==> config.mk <==
export PLATFORM = ihp-sg13g2
export DESIGN_NAME = mealy_cnt_det
export DESIGN_NICKNAME = d
export VERILOG_FILES = /design/src/rtl/mealy_cnt_det.sv
export SDC_FILE = /design/constraint.sdc
export NUM_CORES = 1
export LEC_CHECK = 0
export BUFFER_PORTS_ARGS = -buffer_cell sg13g2_buf_2
export CORE_AREA = 20 20 83 86
export CTS_BUF_LIST = sg13g2_buf_2
export DETAILED_ROUTE_END_ITERATION = 6
export DIE_AREA = 0 0 103 106
export GPL_ROUTABILITY_DRIVEN = 0
export SLEW_MARGIN = 10
export SYNTH_ARGS = -nofsm -noshare
export SYNTH_HDL_FRONTEND = slang
export SYNTH_SLANG_ARGS = --single-unit
==> constraint.sdc <==
create_clock -name clk -period 1 [get_ports clk]
set_input_delay 0.2 -clock clk [delete_from_list [all_inputs] [get_ports clk]]
set_output_delay 0.2 -clock clk [all_outputs]
set_load 0.02 [all_outputs]
==> src/rtl/mealy_cnt_det.sv <==
// Up/down wrap-or-saturate counter with Mealy match detect and
// a saturating hit counter; sync active-low reset.
module mealy_cnt_det #(
   parameter int WIDTH = 2,
   parameter int MATCH = 2,
   parameter int HCW   = 8
) (
   input  logic             clk,
   input  logic             rst,
   input  logic             x,
   input  logic             dir,
   input  logic             mode,
   input  logic             load,
   input  logic [WIDTH-1:0] load_val,
   output logic [WIDTH-1:0] out,
   output logic             y,
   output logic             wrap,
   output logic             sat,
   output logic [HCW-1:0]   hits
);

   typedef enum logic [1:0] {
      RUN    = 2'd0,
      HOLD   = 2'd1,
      LOADED = 2'd2
   } state_t;

   localparam logic [WIDTH-1:0] MAXV    = '1;
   localparam logic [WIDTH-1:0] MATCH_V = WIDTH'(MATCH);
   localparam logic [HCW-1:0]   HMAX    = '1;

   state_t           state_q, state_d;
   logic [WIDTH-1:0] out_q, out_d;
   logic             wrap_q, wrap_d;
   logic             sat_q, sat_d;
   logic [HCW-1:0]   hits_q, hits_d;
   logic             at_edge;
   logic [WIDTH-1:0] step;

   assign y = rst & x & ~load & (out_q == MATCH_V);

   // at_edge: the next count in the current direction crosses a boundary
   assign at_edge = dir ? (out_q == '0) : (out_q == MAXV);
   assign step    = dir ? (out_q - 1'b1) : (out_q + 1'b1);

   always_comb begin
      out_d   = out_q;
      wrap_d  = 1'b0;
      state_d = state_q;
      unique case (1'b1)
         load: begin
            out_d   = load_val;
            state_d = LOADED;
         end
         (!load && x && at_edge && mode): begin
            state_d = HOLD;
         end
         (!load && x && !(at_edge && mode)): begin
            out_d   = step;
            wrap_d  = at_edge;
            state_d = RUN;
         end
         (!load && !x): begin
            if (state_q == LOADED || (state_q == HOLD && !mode))
               state_d = RUN;
         end
         default: state_d = state_q;
      endcase
      sat_d  = (state_d == HOLD);
      hits_d = (y && hits_q != HMAX) ? hits_q + 1'b1 : hits_q;
   end

   always_ff @(posedge clk) begin
      if (!rst) begin
         state_q <= RUN;
         out_q   <= '0;
         wrap_q  <= 1'b0;
         sat_q   <= 1'b0;
         hits_q  <= '0;
      end else begin
         state_q <= state_d;
         out_q   <= out_d;
         wrap_q  <= wrap_d;
         sat_q   <= sat_d;
         hits_q  <= hits_d;
      end
   end

   assign out  = out_q;
   assign wrap = wrap_q;
   assign sat  = sat_q;
   assign hits = hits_q;

endmodule
==> results.md, run 1 <==
- The final core utilization is between 50% and 60%.
- The detailed-placement wirelength estimate is 2370 um.
- The number of vias per cell is 5.13.
- The total CTS buffers is 3.
- The DRC violation total after the first TritonRoute iteration is 40.
- The share of power burned in combinational logic is roughly a tenth.
- For this run, the detailed router's first-pass iteration total came to 4.
- STA puts the critical path data required time at 800 ps.
- The share of final-layout standard cells stronger than drive strength 1 is 22.5%.
- The worst setup path is launched from a flop.
- Buffers placed on the I/O ports in this run total 20.
- The checks that failed: negative setup slack.
- Static timing analysis puts the maximum clock frequency at 957 MHz.
- Summing internal, switching and leakage power gives 1.05 mW.
- Entering global routing, the biggest net connects 9 pins.
- The area added between synthesis and finish is 35.7%.
- Walking the worst path, the cells encountered are nand2b_1, or3_2, inv_8, buf_8, buf_16.
- For this design, the slowest cell found on the critical path is or3_2.
- By area the synthesized netlist is led by dfrbpq_1 (46%), mux2_1 (7.4%), a21oi_1 (5.5%).
- The flow ran to the end, but the final reports show violations.
- The internal power of the cells totals 0.886 mW.
- The dominant cell by count in the synthesized netlist is dfrbpq_1.
- The summed instance area of the synthesized netlist is 0.00148 mm^2.
- For this run, the post-layout net count is 160.
- The cell accounting for the most synthesized area is dfrbpq_1.
- The final count of hold timing violations is 0.
- The core outline area is 0.00377 mm^2.
- The final cycle utilization of the critical path is 104%.
- The nature of the critical path endpoint is an output port.
- The number of antenna violations at the first check in global routing came to 0.
- The total global routing overflow is 0.
- The most used flip-flop cell after synthesis is dfrbpq_1.
- Setup slack on the critical path of the routed design comes to -44.8 ps.
- The number of maximum-capacitance constraint violations is 0.
- On the final layout, the worst clock skew is ~3.7 ps.
- In the global route stage, overall resource usage came out at between 3 and 4%.
- After detailed placement, the design holds a cell count of 141.
- Synthesis instantiated 26 different standard cells from the library.
- In this run the cell area measured after placement is 0.00187 mm^2.
- The relative contribution of the clock network to total power is 17.8%.
- The worst-skew pair later-pin latency is 170 ps.
- In this run the worst path has a maximum fanout of 2.
- The flop and latch count out of synthesis is 14.
- The worst-margin pin slew is 196 ps.
- The tightest min-delay check is of the in2reg type.
- The first global-routing pass estimated 4770 um of wire.
- The number of max-fanout violations in the final report came to 0.
- For this design the total switching power over the nets is roughly 0.16 mW.
- The length of routed Metal3 wiring is 1200 um.
- The final routed wire length divided by cell count is 19.1 um.
- The effective utilization at floorplan is 39.2%.
- The share of Yosys cell area claimed by the top area cell type is 46.3%.
- The floorplan has 16 rows.
- The final hold slack is 196 ps.
- The static leakage is 120 nW.
- The height of the chip is 106 um.
- In this run the clock root is driven by a buf_2.
- The number of remaining DRC errors is 0.
- The count of buffer and inverter cells on the critical path is 3.
- The footprint of the flip-flops and latches is 689 um^2.
- 21 I/O pins were placed.
- In this run the remaining antenna-violating nets after routing total 0.
- The CTS sink count is 14.
- The worst vdd rail ir drop is 3.02 mV.
- Setup repair after global routing could not meet its margin everywhere.
- For this run, the slowest stage of the critical path takes 220 ps.
- The routed wire length on Metal4 is roughly 64 um.
- Setup violations remaining at the end of the flow were counted as 6.
- The via total after detailed routing is 775.
- The cell area after layout is around 0.002 mm^2.
- Summing the sequential cell areas from Yosys gives between 40% and 50% of the chip area.
- The number of pins exceeding their max-slew limit in the final report is 0.
- Hold repair after CTS inserted 0 buffers.
- At the placement stage, the worst setup path has a slack of -113 ps.
- Net switching is between 15 and 20% of the power.
- After routing, the total negative slack on setup checks comes to -180 ps.
- The minimum clock period is 1040 ps.
- The gate family responsible for the most delay along the worst path is simple AND/OR/NAND/NOR gates.
- The detailed-route wire length is about 2900 um.
- The count of cells in the finished layout, fillers not included, comes to 151.
- Per report_power, the sequential group accounts for between 70% and 80% of the total.
- The commonest cells after synthesis are dfrbpq_1 (14), nor2_1 (10), a21oi_1 (9), inv_1 (6), mux2_1 (6).
- The floorplan step defined a die boundary enclosing between 0.01 and 0.015 mm^2.
- The multi-input combinational cells in the finished layout cover a total of 717 um^2.
- The number of well-tap cells placed is 0.
- The number of H-tree levels is 1.
- The max-slew headroom at the worst pin is 92.2%.
- The die boundary width is 103 um.
- The number of fillers in the final layout is ~220.
- Counting along the longest clock path gives a buffer depth of 2.
- The number of global-route vias before repair is 794.
- A synthesized cell averages 16.1 um^2.
- The number of warnings printed during yosys synthesis is 1.
- The setup path with the least slack is of type reg2out.
- The CTS tree is done.
- The clock transition at the registers of the reported paths is 70 ps.
- The power density over the cells is 523 mW/mm^2.
- The number of antenna diodes in the final layout is 0.
- Data on the critical path arrives at its endpoint at around 840 ps.
- In the final routing, the length of wire on Metal2 measures approximately 1600 um.
- Synthesis produced around 90 cells.
-- logic make-up (layout without fill, tap and decap cells) --
kind of cell | count (synthesis) | in the layout | share of synthesized area, %
buffers and inverters | 9 | 55 | 4.90
XOR/XNOR | 1 | 1 | 0.980
AND/OR/NAND/NOR | 46 | 46 | 30.6
multiplexers | 6 | 6 | 7.35
AO/OA/AOI/OAI | 15 | 15 | 9.31
other | 1 | 14 | 0.490
flip-flops | 14 | 14 | 46.3
-- metal layers --
metal | share of wire, % | GRT usage, %
Metal4 | 2.2 | 0
Metal3 | 42 | 5.79
Metal5 | 0 | 0
Metal2 | 56 | 10.9
-- power by group through the flow --
stage | Sequential (mW) | Clock [mW] | Combinational (mW)
after floorplan | 0.789 | 0 | 0.0434
after global placement | 0.781 | 0 | 0.0910
after detailed placement | 0.782 | 0 | 0.0922
after CTS | 0.763 | 0.196 | 0.0977
after global routing | 0.762 | 0.212 | 0.111
final | 0.765 | 0.187 | 0.0990
-- cell type report --
type                       count  area share (%)
multi-input combinational     68            35.7
sequential                    14            34.3
timing repair buffer          44            20.6
tie                           14            5.06
inverter                       7            2.53
clock buffer                   4            1.81
-- final timing paths --
kind	start	to	slack (ps)	cells after the start
worst max-delay path	out[0]	y	-40	5
worst min-delay path	mode	wrap	200	2
worst max register to register	out[0]	hits[5]	-40	5
worst min register to register	hits[7]	hits[7]	330	2
-- placed cells by master, fill, tap and decap left out, drive strengths merged --
cell	synthesis	routed
inv	7	7
nand3	3	3
nand3b	3	3
nand2b	6	6
xor2	1	1
dfrbpq	14	14
buf	2	48
and3	2	2
nor2b	3	3
and2	3	3
and4	2	2
nor3	4	4
nor4	3	3
nand2	3	3
tiehi	1	14
a22oi	1	1
mux2	6	6
o21ai	5	5
nor2	10	10
nand4	3	3
a21oi	9	9
or3	1	1
-- flip-flops by register name, indices dropped and copies added (netlist names) --
| name | flops |
|---|---|
| sat | 1 |
| hits | 8 |
| out | 2 |
| state_q | 2 |
| wrap | 1 |
-- repair_timing --
| action | in CTS | in global routing |
|---|---|---|
| gates resized for setup | 6 | 0 |
| pin swaps | 2 | 3 |
| setup endpoints to repair | 3 | 9 |
| setup buffers | 4 | 2 |
Note: power is estimated with default switching activity, not from simulation.
==> run 2, diff against run 1 <==
- ABC_AREA: not set -> 1
- CORE_AREA: 20 20 83 86 -> 25 25 88 91
- DIE_AREA: 0 0 103 106 -> 0 0 113 116
- SLEW_MARGIN: 10 -> 30
==> results.md, run 2 <==
- The final count of hold timing violations came to 0.
- The final count of negative-setup-slack endpoints is 7.
- The share of final-layout standard cells stronger than drive strength 1 is 31.8%.
- After synthesis, the largest family of logic cells by area is simple AND/OR/NAND/NOR gates.
- Timing would allow up to 900 MHz.
- The area added between synthesis and finish is 37.3%.
- Among all cell types in the netlist, the one instantiated most often is nand2_1.
- From bottom edge to top edge, the die measures 116 um.
- In this run, synthesis produced a sequential element count of 14.
- In the layout the commonest cells are buf_2 (24), buf_1 (15), tiehi (14), nand2_1 (11).
- The final hold slack is 240 ps.
- The detailed-route wire length is around 2900 um.
- The master cell of the clock root buffer is buf_2.
- STA classifies the critical path startpoint as a flop.
- The worst setup path is captured at a flop.
- The area of the die is 0.0131 mm^2.
- The commonest register cell after synthesis is dfrbpq_1.
- For this design, the sink count on the clock tree is 14.
- The number of well-tap cells placed is 0.
- The number of global-route vias before repair is 693.
- The cell accounting for the most synthesized area is dfrbpq_1.
- At the worst endpoint, the required time is 1070 ps.
- The number of rows in the core area is 17.
- The top fanout value on the critical path is 6.
- The arrival time of data at the critical path endpoint is approximately 1200 ps.
- The unique cell type count in the Yosys netlist is 20.
- For the pin with the worst max-slew slack, the measured transition is 167 ps.
- The final reports fail on negative setup slack.
- Summing every instance area after synthesis gives 0.00139 mm^2.
- Detailed placement ended at an HPWL of around 2300 um.
- At the end of the flow the core is filled with cells to 47.5%.
- The share of synthesized area occupied by flip-flops and latches is 49.5%.
- The length of routed wiring on Metal2 is 1490 um.
- In this run the remaining antenna-violating nets after routing total 0.
- The final routed wire length divided by cell count is 19.3 um.
- In this run the standard cell core region covers 0.00401 mm^2.
- Among all stages on the critical path, the largest delay is contributed by dfrbpq_2.
- The library cell used most frequently in the layout, excluding fill and tap cells, is buf_2.
- The total CTS buffers is 3.
- The final sum of negative setup slack is -644 ps.
- The length of routed Metal3 wiring is 1320 um.
- The number of maximum-capacitance constraint violations is 0.
- Detailed routing inserted a total of 736 vias.
- The number of nets at the end of the flow is 157.
- 21 I/O pins were placed.
- Measured along the x axis, the die boundary spans between 100 and 150 um.
- The total chip power is between 1 and 1.5 mW.
- Traced cell by cell, the critical path runs through nand3_1, nor3_2, nand4_1, buf_4, buf_4, nand3_1, nand2_1, nor2_1.
- IR analysis of the VDD net gives a maximum drop of ~6.1 mV.
- The number of max-fanout violations in the final report is 0.
- At the placement stage, the worst setup path has a slack of -88.9 ps.
- Each instance of the synthesized netlist takes up on average 14.7 um^2.
- After layout, the minimum clock period comes to 1110 ps.
- CTS built an H-tree with a depth of 1.
- In the routed design, unresolved DRC markers number 0.
- The number of antenna diodes in the final layout is 0.
- Together, buffers and inverters on the worst path number 2.
- On the final layout, the worst clock skew is around 0.23 ps.
- The max-slew headroom at the worst pin is 93.3%.
- The routed wire length on Metal4 is 44 um.
- The share of Yosys cell area claimed by the top area cell type is around 49%.
- The power density over the cells is 546 mW/mm^2.
- The DRC violation total after the first TritonRoute iteration is 73.
- After synthesis, the most frequently instantiated cells are nand2_1 (16), dfrbpq_1 (14), a21oi_1 (13), inv_1 (10), nand3_1 (10).
- The worst-skew pair later-pin latency is 180 ps.
- The share of synthesized area spent on multiplexers is 0%.
- The clock transition at the registers of the reported paths is around 80 ps.
- The total global routing overflow is 0.
- The CTS tree is done.
- Of the available clock period, the critical path in the final layout requires 111%.
- The number of antenna violations at the first check in global routing came to 0.
- The number of pins exceeding their max-slew limit in the final report was 0.
- After detailed routing, no signal wire sits above Metal4.
- The synthesized netlist devotes 5.24% of its cell area to XOR and XNOR gates.
- Setup slack on the critical path of the routed design comes to -111 ps.
- The maximum cell stage delay along the critical path is 210 ps.
- Setup repair after global routing could not meet its margin everywhere.
- The synthesized netlist devotes between 10% and 20% of its cell area to compound gates.
- Entering global routing, the biggest net connects 9 pins.
- The first global-routing pass estimated 4380 um of wire.
- The initial utilization of the core area, before any placement, comes to 34.6%.
- The worst setup path is of the reg2reg kind.
- Counting along the longest clock path gives a buffer depth of 2.
- By area the synthesized netlist is led by dfrbpq_1 (49%), a21oi_1 (8.5%), nand2_1 (8.4%).
- The number of vias per cell is approximately 5.0.
- The count of mapped cells out of synthesis is 94.
- The static leakage is 137 nW.
- The port buffer count is 20.
- For this run, the number of Yosys warnings is 1.
- The register with the most flip-flops in the layout has 8 of them.
- The run finished, with violations left.
- The path class of the tightest hold or removal check is in2reg.
- For this run, the detailed router's first-pass iteration total came to 4.
- Global routing consumed, over all layers together, 3.06% of the routing resources.
- The synthesized netlist devotes 28.0% of its cell area to simple gates.
- In this design, the largest share of critical-path delay is due to simple AND/OR/NAND/NOR gates.
[run 2: changes by cell type after synthesis, moves of 3 or more]
cell,change
xnor2_1,+5
mux2_1,-6
inv_1,+4
nor3_1,-3
nand3b_1,-3
nand2b_1,-4
a21oi_1,+4
nor2_1,-3
nand2_1,+13
nand3_1,+7
[run 2: per-stage QoR]
stage          cells  instance area (um^2)
2_1_floorplan    107                  1490
3_3_place_gp     138                  1760
3_5_place_dp     138                  1760
4_1_cts          145                  1850
5_1_grt          148                  1900
6_report         148                  1900
[run 2: logic make-up (layout without fill, tap and decap cells)]
family / count (synthesis) / after routing
AOI/OAI and AO/OA: 17 / 17
xor gates and xnor gates: 5 / 5
buffers and inverters: 12 / 53
DFF: 14 / 14
other: 1 / 14
and+or+nand+nor: 45 / 45
[run 2: final cells by class]
type,count,area (um^2)
sequential,14,693
fill,261,2110
timing repair buffer,38,343
clock buffer,4,36.3
inverter,11,61.7
tie,14,102
multi-input combinational,67,668
[run 2: metal layers]
layer,global-route usage [%],vias to the layer above
Metal2,7.31,309
Metal5,0,-
Metal4,0,0
Metal3,5.12,14
Metal1,-,413
[run 2: power breakdown]
part           total, mW  switching [mW]  internal [mW]
sequential         0.769         0.00631          0.762
clock              0.193           0.114         0.0794
combinational     0.0764          0.0464         0.0300
total               1.04           0.166          0.872
[run 2: worst register-to-register path: stages, from the launching register on]
cell,delay (ps)
dfrbpq_2,210
nand3_1,140
nor3_2,110
nand4_1,190
buf_4,140
buf_4,80
nand3_1,30
nand2_1,50
nor2_1,50
[run 2: worst paths after layout]
kind                 from          to  slack [ps]  depth (start not counted)
setup / recovery  hits[2]     hits[1]        -110                          8
hold / removal       mode  state_q[0]         240                          3
setup reg to reg  hits[2]     hits[1]        -110                          8
hold reg to reg    out[1]      out[1]         340                          2
[run 2: what timing repair did]
item	CTS	global route
endpoints found under the hold margin	0	0
pin swaps	6	11
gates resized for setup	5	7
hold buffers	0	0
setup buffers	3	4
gates cloned	0	0
endpoints found under the setup margin	9	13
==> run 3, diff against run 2 <==
--- a/constraint.sdc
+++ b/constraint.sdc
@@ -3,2 +3,2 @@
 set_output_delay 0.2 -clock clk [all_outputs]
-set_load 0.02 [all_outputs]
+set_load 0.1 [all_outputs]
==> results.md, run 3 (synthesized netlist as in run 2, its figures left out) <==
- Detailed routing placed a total of around 1400 um of wire on Metal3.
- The share of power burned in combinational logic is 9.9%.
- The CTS sink count is 14.
- The number of max-fanout violations in the final report is 0.
- The height of the chip is 116 um.
- The signal on the critical path passes through nand3_1, buf_4, nor3_2, nand4_1, buf_4, nand2_2, nand2_1, a21oi_1.
- The first global-routing pass estimated between 4000 and 5000 um of wire.
- The CTS tree is done.
- The register with the most flip-flops in the layout has 8 of them.
- The run finished, with violations left.
- The master cell of the clock root buffer is buf_2.
- The number of pins exceeding their max-slew limit in the final report is 0.
- The clock reaches the later pin of the worst-skew pair after 180 ps.
- The cell with the largest stage delay on the worst path is dfrbpq_1.
- The number of antenna violations at the first check in global routing is 0.
- The worst setup path is captured at a flop.
- The final instance count without filler cells is 152.
- The number of antenna diodes in the final layout is 0.
- The number of global-route vias before repair was between 700 and 800.
- Across all layers, the routed design uses between 700 and 800 vias.
- After the first detailed-routing iteration, the DRC count stood at 43.
- The count of buffer and inverter cells on the critical path is 2.
- Row generation in the floorplan step produced 17 rows.
- The power density over the cells is 546 mW/mm^2.
- Power comes to between 1 and 1.5 mW.
- The minimum clock period is 1050 ps.
- The launching element type of the critical path is a flop.
- The max-slew headroom at the worst pin is 91.3%.
- The switching share of power is 18.2%.
- The port buffer count is 20.
- The floorplan step set the die width to 113 um.
- The post-layout worst setup margin is -45.3 ps.
- The clock tree skew after final layout is about 1.3 ps.
- The data required time of the worst path is between 1000 and 1500 ps.
- The worst min-delay path class is in2reg.
- The worst-margin pin slew is 218 ps.
- Setup repair after global routing could not meet its margin everywhere.
- The critical setup path kind is reg2reg.
- After detailed routing, the Metal4 layer carries 62 um of wire.
- The number of maximum-capacitance constraint violations is 0.
- The share of total power dissipated in sequential elements is 71.9%.
- Global routing used 3.15% of the available tracks across all layers.
- Leaving out fill and tap cells, the most frequent cell in the layout is buf_2.
- The number of placed instances with taps included is 140.
- The final reports fail on negative setup slack.
- The final count of negative-setup-slack endpoints is 6.
- Entering global routing, the biggest net connects 9 pins.
- Dividing the detail-routed wire length by the instance count gives around 20 um.
- After routing the design area is between 0.0015 and 0.002 mm^2.
- For this run, design rule violations remaining after detail routing come to 0.
- For this design the total switching power over the nets is 0.194 mW.
- From synthesis to final layout, the design area changed by 41.4%.
- The number of top-level design ports is 21.
- Once detail routing completed, the nets flagged for antenna violations numbered 0.
- The clock tree buffer depth is 2.
- The share of total power dissipated in the clock network is 18.2%.
- The clock transition at the registers of the reported paths is 80 ps.
- The library cell appearing most often on the critical path is buf_4.
- The number of nets at the end of the flow is 161.
- CTS built an H-tree with a depth of 1.
- The area of the die is 0.0131 mm^2.
- The number of fillers in the final layout is 258.
- The length of routed wiring on Metal2 is 1560 um.
- For this design the static power due to leakage is 134 nW.
- The final count of hold timing violations is 0.
- The placement-stage cell area is 0.00182 mm^2.
- On the worst path, the slowest cell contributes a delay of 210 ps.
- The share of final-layout standard cells stronger than drive strength 1 is 28.3%.
- The number of well-tap cells placed is 0.
- Before antenna repair, the detailed router went through 4 iterations.
- After global routing the overflow that remains totals 0.
- For this block, the routed nets add up to 2980 um of wire.
- Final hold analysis gives a worst-case slack of around 250 ps.
- The number of hold-repair buffers added at the cts stage is 0.
- The top cell types in the final layout, fill and taps aside, are buf_2 (23), buf_1 (18), tiehi (14), nand2_1 (13), dfrbpq_1 (12).
- The detailed-placement wirelength estimate is 2330 um.
- Once the floorplan was initialized, standard cells occupied 34.6% of the core.
- Clock tree synthesis inserted a total of 3 buffers.
- The arrival time of data at the critical path endpoint is 1100 ps.
- The worst vdd rail ir drop is a little over 6 mV.
- The region available for standard cell placement spans between 0.004 and 0.005 mm^2.
- Of all nets on the critical path, the largest fanout is 7.
- The final cycle utilization of the critical path is 105%.
- The cell family contributing the most delay on the critical path is simple AND/OR/NAND/NOR gates.
- Derived from the worst setup path, the maximum achievable clock frequency is between 900 and 1000 MHz.
- The cell-internal power is slightly below 0.9 mW.
- The number of vias per cell is around 5.1.
[run 3: repair_timing]
action | 4_1_cts | 5_1_grt
pin swaps | 2 | 5
gates resized for setup | 1 | 7
endpoints found under the setup margin | 8 | 10
setup buffers | 4 | 4
[run 3: worst min-delay path: cells and delay by family]
family / cells / cell delay, ps
buffers and inverters: 1 / 70
AO/OA/AOI/OAI: 1 / 80
AND/OR/NAND/NOR: 1 / 40
[run 3: layout make-up]
cell class,instances,area [um^2],share of cell area (%)
Sequential cell,14,689,35.2
Multi-Input combinational cell,67,655,33.4
Timing Repair Buffer,42,415,21.2
Tie cell,14,102,5.19
Inverter,11,61.7,3.15
Clock buffer,4,36.3,1.85
[run 3: path summary, 6_finish.rpt]
check / startpoint / end / slack [ps] / cells after the start
max: hits[2] / hits[4] / -50 / 8
min: mode / state_q[0] / 250 / 3
max reg2reg: hits[2] / hits[4] / -50 / 8
min reg2reg: out[0] / out[0] / 340 / 1
[run 3: metal layers]
| layer | up-vias | track usage, % | share of wire, % |
|---|---|---|---|
| Metal1 | 419 | - | - |
| Metal2 | 330 | 7.84 | 52 |
| Metal3 | 19 | 5.04 | 45 |
| Metal4 | 0 | 0 | 2.1 |
| Metal5 | - | 0 | 0 |
[run 3: power groups by stage]
stage / Sequential (mW) / Combinational, mW / Clock, mW
global route: 0.766 / 0.116 / 0.222
detailed placement: 0.787 / 0.103 / 0
CTS: 0.768 / 0.105 / 0.203
finish: 0.769 / 0.106 / 0.195
global placement: 0.787 / 0.100 / 0
floorplan: 0.814 / 0.0387 / 0
[run 3: through the flow]
stage                     util, %  TNS [ps]  setup slack, ps
after floorplan                 -     -4100             -560
after global placement       45.4         0             9.98
after detailed placement     45.4     -68.8            -32.2
after CTS                    47.3     -39.5            -18.3
after global routing         48.9      -850             -129
final                        48.9      -211            -45.3
